==> config.mk <==
export PLATFORM = ihp-sg13g2
export DESIGN_NAME = apb_slave
export DESIGN_NICKNAME = d
export VERILOG_FILES = /design/src/rtl/apb_slave_pkg.sv /design/src/rtl/apb_reg_bank.sv /design/src/rtl/apb_slave.sv
export SDC_FILE = /design/constraint.sdc
export NUM_CORES = 2
export LEC_CHECK = 0
export ABC_AREA = 1
export BUFFER_PORTS_ARGS = -buffer_cell sg13g2_buf_2
export CORE_UTILIZATION = 55
export DETAILED_ROUTE_END_ITERATION = 10
export GPL_ROUTABILITY_DRIVEN = 0
export PLACE_DENSITY = 0.74
export SYNTH_ARGS = -nofsm -noshare
export SYNTH_HDL_FRONTEND = slang
export SYNTH_SLANG_ARGS = --single-unit
==> constraint.sdc <==
create_clock -name Hclk -period 4.2 [get_ports Hclk]
set_input_delay 0.63 -clock Hclk [delete_from_list [all_inputs] [get_ports Hclk]]
set_output_delay 0.63 -clock Hclk [all_outputs]
set_load 0.02 [all_outputs]
==> src/rtl/apb_slave_pkg.sv <==
// Shared types and address-field constants for the banked APB slave.
// Bank word index lives in Paddr[5:2]; everything above bit 5 must be zero.
package apb_slave_pkg;

  localparam int DEPTH     = 16;
  localparam int NUM_BANKS = 3;
  localparam int DATA_W    = 32;
  localparam int ADDR_W    = 32;
  localparam int CNT_W     = 16;
  localparam int IDX_LSB   = 2;
  localparam int IDX_MSB   = 5;

  typedef enum logic [1:0] {IDLE, SETUP, ACCESS} apb_state_t;

  function automatic logic addr_ok(input logic [ADDR_W-1:0] addr);
    return (addr[IDX_LSB-1:0] == '0) && (addr[ADDR_W-1:IDX_MSB+1] == '0);
  endfunction

endpackage

==> src/rtl/apb_reg_bank.sv <==
// One DEPTH x 32 storage bank: synchronous write, registered read port,
// synchronous clear of every word and of the read register.
module apb_reg_bank #(
  parameter int DEPTH = 16,
  parameter int AW    = $clog2(DEPTH)
) (
  input  logic          clk_sys,
  input  logic          clr,
  input  logic          wr_en,
  input  logic [AW-1:0] wr_idx,
  input  logic [31:0]   wr_data,
  input  logic          rd_en,
  input  logic [AW-1:0] rd_idx,
  output logic [31:0]   rd_data
);

  logic [31:0] mem [DEPTH];

  always_ff @(posedge clk_sys) begin
    if (clr) begin
      for (int i = 0; i < DEPTH; i++) mem[i] <= '0;
      rd_data <= '0;
    end else begin
      if (wr_en) mem[wr_idx] <= wr_data;
      if (rd_en) rd_data <= mem[rd_idx];
    end
  end

endmodule

==> src/rtl/apb_slave.sv <==
// Banked APB slave: one bank per Pselx bit, protocol checking with a
// single-cycle proto_err pulse, saturating write/read transfer counters.
module apb_slave #(
  parameter int DEPTH     = apb_slave_pkg::DEPTH,
  parameter int NUM_BANKS = apb_slave_pkg::NUM_BANKS
) (
  input  logic                 Hclk,
  input  logic                 Hreset,
  input  logic [NUM_BANKS-1:0] Pselx,
  input  logic                 Penable,
  input  logic                 Pwrite,
  input  logic [31:0]          Paddr,
  input  logic [31:0]          Pwdata,
  output logic [31:0]          Prdata,
  output logic                 proto_err,
  output logic [15:0]          wr_count,
  output logic [15:0]          rd_count
);
  import apb_slave_pkg::*;

  // state  | meaning
  // IDLE   | no transfer in flight
  // SETUP  | setup phase captured; this cycle must be the matching access phase
  // ACCESS | access phase just completed; a new setup may follow immediately
  localparam int AW = $clog2(DEPTH);

  apb_state_t state_q, state_d;

  logic [NUM_BANKS-1:0] cap_sel_q;
  logic [ADDR_W-1:0]    cap_addr_q;
  logic                 cap_write_q;
  logic                 cap_bad_q;
  logic [NUM_BANKS-1:0] rd_src_q;
  logic [DATA_W-1:0]    bank_rdata [NUM_BANKS];

  logic sel, bad_now, match, start, commit, err_d;

  assign sel     = |Pselx;
  assign bad_now = !$onehot(Pselx) || !addr_ok(Paddr);
  assign match   = Penable && (Pselx == cap_sel_q) && (Paddr == cap_addr_q)
                   && (Pwrite == cap_write_q);

  always_comb begin
    state_d = state_q;
    start   = 1'b0;
    commit  = 1'b0;
    err_d   = 1'b0;
    case (state_q)
      IDLE: begin
        if (sel && Penable) err_d = 1'b1;
        else if (sel) start = 1'b1;
      end
      SETUP: begin
        if (match) begin
          state_d = ACCESS;
          if (cap_bad_q) err_d = 1'b1;
          else commit = 1'b1;
        end else begin
          state_d = IDLE;
          err_d   = 1'b1;
        end
      end
      ACCESS: begin
        state_d = IDLE;
        if (sel && Penable) err_d = 1'b1;
        else if (sel) start = 1'b1;
      end
      default: state_d = IDLE;
    endcase
    if (start) state_d = SETUP;
  end

  always_ff @(posedge Hclk) begin
    if (Hreset) begin
      state_q     <= IDLE;
      cap_sel_q   <= '0;
      cap_addr_q  <= '0;
      cap_write_q <= 1'b0;
      cap_bad_q   <= 1'b0;
      rd_src_q    <= '0;
      proto_err   <= 1'b0;
      wr_count    <= '0;
      rd_count    <= '0;
    end else begin
      state_q   <= state_d;
      proto_err <= err_d;
      if (start) begin
        cap_sel_q   <= Pselx;
        cap_addr_q  <= Paddr;
        cap_write_q <= Pwrite;
        cap_bad_q   <= bad_now;
        // A bad read selects no bank, so Prdata reads back as zero
        if (!Pwrite) rd_src_q <= bad_now ? '0 : Pselx;
      end
      if (commit) begin
        if (cap_write_q) begin
          if (wr_count != '1) wr_count <= wr_count + 1'b1;
        end else begin
          if (rd_count != '1) rd_count <= rd_count + 1'b1;
        end
      end
    end
  end

  for (genvar n = 0; n < NUM_BANKS; n++) begin : g_bank
    apb_reg_bank #(.DEPTH(DEPTH)) u_bank (
      .clk_sys (Hclk),
      .clr     (Hreset),
      .wr_en   (commit && cap_write_q && cap_sel_q[n]),
      .wr_idx  (cap_addr_q[IDX_LSB +: AW]),
      .wr_data (Pwdata),
      .rd_en   (start && !Pwrite && !bad_now && Pselx[n]),
      .rd_idx  (Paddr[IDX_LSB +: AW]),
      .rd_data (bank_rdata[n])
    );
  end

  always_comb begin
    Prdata = '0;
    for (int n = 0; n < NUM_BANKS; n++) begin
      if (rd_src_q[n]) Prdata = Prdata | bank_rdata[n];
    end
  end

endmodule

* Word level (Yosys, flattened, before mapping)
Memories as Yosys holds them, arrays and structs flattened. A register that Yosys moved wholly into a read port is not among the register bits.
Index checks and enable logic that the tools add are counted.
** Storage, ports and cells
- Bits in registers :: 75
- Output and inout port bits :: 65
- Word-level logic and storage cells :: 98
- Input port bits :: 71
- Bits in writable memories :: 1536
- Memories :: 3
** Memory list
- g_bank[0].u_bank.mem :: words 16, bits a word 32, read ports 1, clocked after memory_dff 1, wr ports 16, line apb_reg_bank.sv:17 : logic [31:0] mem [DEPTH];
- g_bank[1].u_bank.mem :: words 16, bits a word 32, read ports 1, clocked after memory_dff 1, wr ports 16, line apb_reg_bank.sv:17
- g_bank[2].u_bank.mem :: words 16, bits a word 32, read ports 1, clocked after memory_dff 1, wr ports 16, line apb_reg_bank.sv:17
** Operators by class
- Reductions and logical operators :: 31
- Muxes and demuxes :: 37
- Add/sub/neg operators :: 4
- Eq/ne operators :: 9
- Bitwise logic cells :: 4
** Operators by type and width (number)
- $mux W32 :: 6
- $reduce_or A32 Y1 :: 3
- $or A32 B32 Y32 :: 2
- $add A16 B1 Y16 const B :: 2
- $eq A32 B32 Y1 :: 1
- $ne A16 B16 Y1 const B :: 2
- $logic_not A26 Y1 :: 1
- $mux W1 :: 24
- $logic_and A1 B1 Y1 :: 14
- $mux W4 :: 3
- $reduce_and A3 Y1 :: 2
- $eq A2 B1 Y1 const B :: 2
- $logic_not A1 Y1 :: 4
- $logic_not A2 Y1 :: 2
- $pmux W2 S2 :: 1
- $reduce_or A2 Y1 :: 2
- $eq A3 B3 Y1 :: 1
- $mux W3 :: 1
- $reduce_or A3 Y1 :: 1
- $add A1 B1 Y2 :: 1
- $add A2 B1 Y2 :: 1
- $eq A2 B2 Y1 const B :: 1
- $mux W2 :: 1
- $ne A2 B2 Y1 const B :: 1
- 5 further kinds :: 6

* Longest topological paths before layout
- Word-level depth :: 13
- Gate-level depth with buffers :: 18
- Gate-level depth less buffers :: 15

* By module
Synthesis repeated with hierarchy kept, for this count alone.
** Unflattened totals
- Cells, all modules :: 10446
- Area, all modules :: 173031.9 sq um
** By module, submodules not included
- apb_reg_bank (g_bank[1].u_bank ...) :: cells an instance 3186, times used 2, area an instance 55393.6 sq um, seq. area each 26649.9 sq um
- apb_reg_bank (g_bank[0].u_bank) :: cells an instance 3281, times used 1, area an instance 52666.6 sq um, seq. area each 26649.9 sq um
- apb_slave :: cells an instance 793, times used 1, area an instance 9578.1 sq um, seq. area each 3674.2 sq um

* Least setup slack after synthesis
OpenSTA, ideal clock, no wires.
- Kind :: input to register
- Start point :: input port Paddr[13]
- End point :: memory g_bank[0].u_bank.mem[10][10]
- Library setup time :: 0.118 ns
- Stages on the path :: 16
- Setup slack :: 2.131 ns
- Buffers on the path :: 6
- Arrival time :: 1.951 ns
- Data required time :: 4.082 ns
- Path through :: buf_2 nand2b_1 nor2b_1 nand4_1 nor2_1 nand3_1 nor3_1 nand3_1 buf_4 nor2b_1 buf_4 buf_8 buf_16 buf_8 nand3_1 nand2_1
** RTL lines
- start: declaration :: line apb_slave.sv:12 : input logic [31:0] Paddr,
- end: declaration :: line apb_reg_bank.sv:17

==> impl_summary.log <==
[metrics] critical setup path kind: input pin to flip-flop
[metrics] fraction of layout instances using a drive strength above 1: 4.37%
[metrics] sequential-to-total area share from yosys stat: 49.5%
[metrics] via count of the first global-routing pass: 87339
[metrics] top cell type's share of synthesized area: 49.5%
[metrics] sequential cell fraction of total power: 57.4%
[metrics] most numerous cell types in the synthesized netlist: 3614 x nand3_1, 1998 x nand2_1, 1707 x dfrbpq_1
[metrics] setup total negative slack: 0 ns
[metrics] Antenna Violating Nets Remaining: 0
[metrics] FILL cells: 15695
[metrics] reg-to-reg endpoint: g_bank[0].u_bank.mem[2][15]$_SDFFCE_PN0P_
[metrics] clock root buffer master: buf_16
[metrics] pre-CTS setup slack: 0.361 ns
[metrics] final critical path time including I/O delays and setup: 3.50 ns
[metrics] number of sinks handled by clock tree synthesis: 1707
[metrics] Worst R2R Path Depth: 16
[metrics] Clock Tree Buf Depth: 4
[metrics] critical path endpoint category: flip-flop
[metrics] dpl hpwl: 360 mm
[metrics] switching fraction of total power: 17.0%
[metrics] DIE HEIGHT: 589 um
[metrics] final max-slew violation count: 0
[metrics] Max stage delay on crit path: 0.65 ns
[metrics] type of the worst min-delay path: flip-flop to flip-flop
[metrics] global route total overflow: 0
[metrics] Setup violations, final: 0
[metrics] number of H-tree branching levels: 5
[metrics] post-route worst setup slack: 0.696 ns
[metrics] data arrival time of the critical path: 3.84 ns
[metrics] required arrival time at the worst endpoint: 4.53 ns
[metrics] first-pass GRT wire length: 694 mm
[metrics] startpoint of the most critical setup path: Pselx[2]
[metrics] fmax: 285 MHz
[metrics] standby leakage power: 7860 nW
[metrics] sequence of cells on the critical path: buf_2 -> inv_2 -> nand2_2 -> inv_1 -> nor3_1 -> nand2_1 -> nor2_1 -> nand3_1 -> nor3_1 -> nand3_1 -> nor2b_1 -> buf_16 -> buf_1 -> buf_1 -> buf_1 -> buf_1 -> nand3_1 -> nand2_1
[metrics] Cells on Worst Hold Path: 2
[metrics] most common cell type on the critical path: buf_1
[metrics] DR DRC count: 0
[metrics] first-pass detailed-route iteration total: 5
[metrics] I/O pins: 136
[metrics] Most Crowded Layer GR: Metal2
[metrics] number of different library cells in the post-synthesis netlist: 31
[metrics] Hold Fails Final Rpt: 0
[metrics] post-route Metal2 wirelength: 211 mm
[metrics] CTS clock-pin slew for the worst setup and hold paths: 0.03 ns
[metrics] CTS tree: done
[metrics] overall routed net length: 476 mm
[metrics] # hold bufs at CTS: 0
[metrics] max-capacitance violation count: 0
[metrics] clock network power share: 38.0%
[metrics] post-CTS resize count: 0
[metrics] transition time at the pin with the least slew margin: 1.56 ns
[metrics] GR Util Metal4: 1.45%
[metrics] most frequent cell after synthesis: nand3_1
[metrics] cell taking the most area after synthesis: dfrbpq_1
[metrics] worst hold margin: 0.288 ns
[metrics] Initial Utilization: 55.3%
[metrics] startpoint class of the critical path: input pin
[metrics] die outline area: 347000 um^2
[metrics] largest voltage drop on the vdd net: 14.1 mV
[metrics] unrepaired setup endpoints after global routing: no
[metrics] mean post-synth cell area: 14.7 um^2
[metrics] run status: finished with violations
[metrics] sw power: 6.55 mW
[metrics] routed via count divided by cell count: 6.53
[metrics] internal power: 31.9 mW
[metrics] count of standard-cell rows: 146
[metrics] Metal2 Usage GRT: 38.9%
[metrics] worst reg2reg path startpoint: cap_addr_q[3]$_SDFFE_PP0P_
[metrics] Die X-Extent: 589 um
[metrics] pins over their fanout limit: 1
[metrics] pin count of the biggest net entering global routing: 17
[metrics] Hold EP: g_bank[2].u_bank.mem[2][11]$_SDFFCE_PN0P_
[metrics] Core Footprint: 306000 um^2
[metrics] tap cell count: 0
[metrics] violated checks: fanout limit
[metrics] post-synthesis sequential element count: 1707
[metrics] final period utilization: 83.4%
[metrics] synthesized area: 169000 um^2
[metrics] number of antenna violations at the first check in global routing: 2
[metrics] Worst Hold Launch: g_bank[2].u_bank.mem[2][11]$_SDFFCE_PN0P_
[metrics] average wire length per cell after detail routing: 33.8 um
[metrics] Max-slew headroom: 37.8%
[metrics] Yosys warning total: 1
[metrics] WL Metal4: 41.1 mm
[metrics] Post CTS Setup Buffer Count: 0
[metrics] areal power density over the cells: 197 nW/um^2
[metrics] main area contributors after synthesis: dfrbpq_1 49%, nand3_1 19%, nand2_1 8.6%
[metrics] input/output buffers: 135
[metrics] Register-to-Register Setup Slack: 0.72 ns
[metrics] gate count after technology mapping: 11508
[metrics] count of routing violations after the opening detailed-route iteration: 8353
[metrics] routed vias: 92051
[metrics] Routed Metal3 length: 220 mm
[metrics] share of total power in combinational logic: 4.6%
[metrics] setup clock skew after layout: 0.0132 ns
[metrics] critical path's slowest cell: nor2b_1
[metrics] most used flip-flop cell after synthesis: dfrbpq_1
[metrics] number of buffers added by the clock tree synthesis step: 263
[metrics] final-stage net count: 14147
[metrics] Area Overhead vs Synth: 15.4%
[metrics] Metal3 usage in global routing: 28.8%
[metrics] clock latency of the later-clocked register in the worst-skew pair: 0.46 ns
[metrics] aggregate global-route resource usage: 17.1%
[metrics] worst-path fanout max: 8
## cells by family (layout without fill, tap and decap cells)
kind of cell,count (synthesis),in the layout,share of synthesized area [%]
DFF,1707,1707,49.5
and+or+nand+nor,6136,6136,30.8
xor gates and xnor gates,38,38,0.326
other,1,1708,0.00429
buffers and inverters,1947,2818,10.1
AOI/OAI and AO/OA,1679,1679,9.28
## worst max-delay path, delay by kind of cell
| kind | cells | cell delay (ns) |
|---|---|---|
| simple gates | 10 | 1.93 |
| buf+inv | 8 | 1.24 |
## per-stage QoR
| stage | util (%) | cells | power (mW) | instance area (um^2) |
|---|---|---|---|---|
| global placement | 59.7 | 13809 | 23.9 | 183000 |
| floorplan | - | 13214 | 23.3 | 181000 |
| global route | 63.8 | 14085 | 39.1 | 195000 |
| CTS | 63.8 | 14085 | 38.3 | 195000 |
| finish | 63.8 | 14086 | 38.5 | 195000 |
| detailed placement | 59.7 | 13811 | 23.9 | 183000 |
## layout by cell type, fill, tap and decap left out, drive strengths merged, types with 10 or more instances in the layout
| cell type | Yosys | layout |
|---|---|---|
| nor4 | 10 | 10 |
| nand2b | 203 | 203 |
| nor2 | 129 | 129 |
| buf | 1384 | 2255 |
| xnor2 | 31 | 31 |
| and2 | 11 | 11 |
| tiehi | 1 | 1707 |
| dfrbpq | 1707 | 1707 |
| nor2b | 62 | 62 |
| a221oi | 12 | 12 |
| a21o | 54 | 54 |
| nand2 | 2024 | 2024 |
| a22oi | 96 | 96 |
| a21oi | 858 | 858 |
| inv | 563 | 563 |
| nand3 | 3614 | 3614 |
| o21ai | 659 | 659 |
| nor3 | 55 | 55 |
| nand4 | 19 | 19 |
## how the worst max path moves through the flow
stage	slack [ns]	end	cells past startpoint
floorplan	2.13	g_bank[0].u_bank.mem[10][10]$_SDFFCE_PN0P_	16
global placement	0.65	g_bank[1].u_bank.mem[11][19]$_SDFFCE_PN0P_	14
detailed placement	0.36	g_bank[0].u_bank.mem[6][15]$_SDFFCE_PN0P_	18
CTS	0.82	g_bank[0].u_bank.mem[2][15]$_SDFFCE_PN0P_	16
global route	0.55	g_bank[0].u_bank.mem[2][15]$_SDFFCE_PN0P_	16
finish	0.70	g_bank[0].u_bank.mem[2][15]$_SDFFCE_PN0P_	18
## flip-flops by register name (all words and copies together) (netlist names)
signal,flops
proto_err,1
rd_count,16
wr_count,16
cap_write_q,1
state_q,2
g_bank.u_bank.mem,1536
cap_addr_q,32
rd_src_q,3
g_bank.u_bank.rd_data,96
cap_sel_q,3
cap_bad_q,1
## final cells by class
type,instances,area (um^2),area share [%]
diodes,1,5.44,0.00279
clock buffers,274,12400,6.37
inverters,563,3080,1.58
flip-flops and latches,1707,83600,42.9
repair buffers,1981,15300,7.82
multi-input cells,7853,68300,35.0
tie cells,1707,12400,6.35
## power by group through the flow
stage	clock, mW	sequential (mW)	combinational [mW]
6_report	14.6	22.1	1.79
3_5_place_dp	0	22.2	1.68
2_1_floorplan	0	22.2	1.05
3_3_place_gp	0	22.2	1.66
4_1_cts	14.5	22.1	1.69
5_1_grt	15.1	22.1	1.94
## routing by layer
metal   part of all wire [%]  vias up
Metal1                     -    43632
Metal3                    46     5336
Metal5                  0.80        -
Metal2                    44    42820
Metal4                   8.6      263
Note: power is estimated with default switching activity, not from simulation.
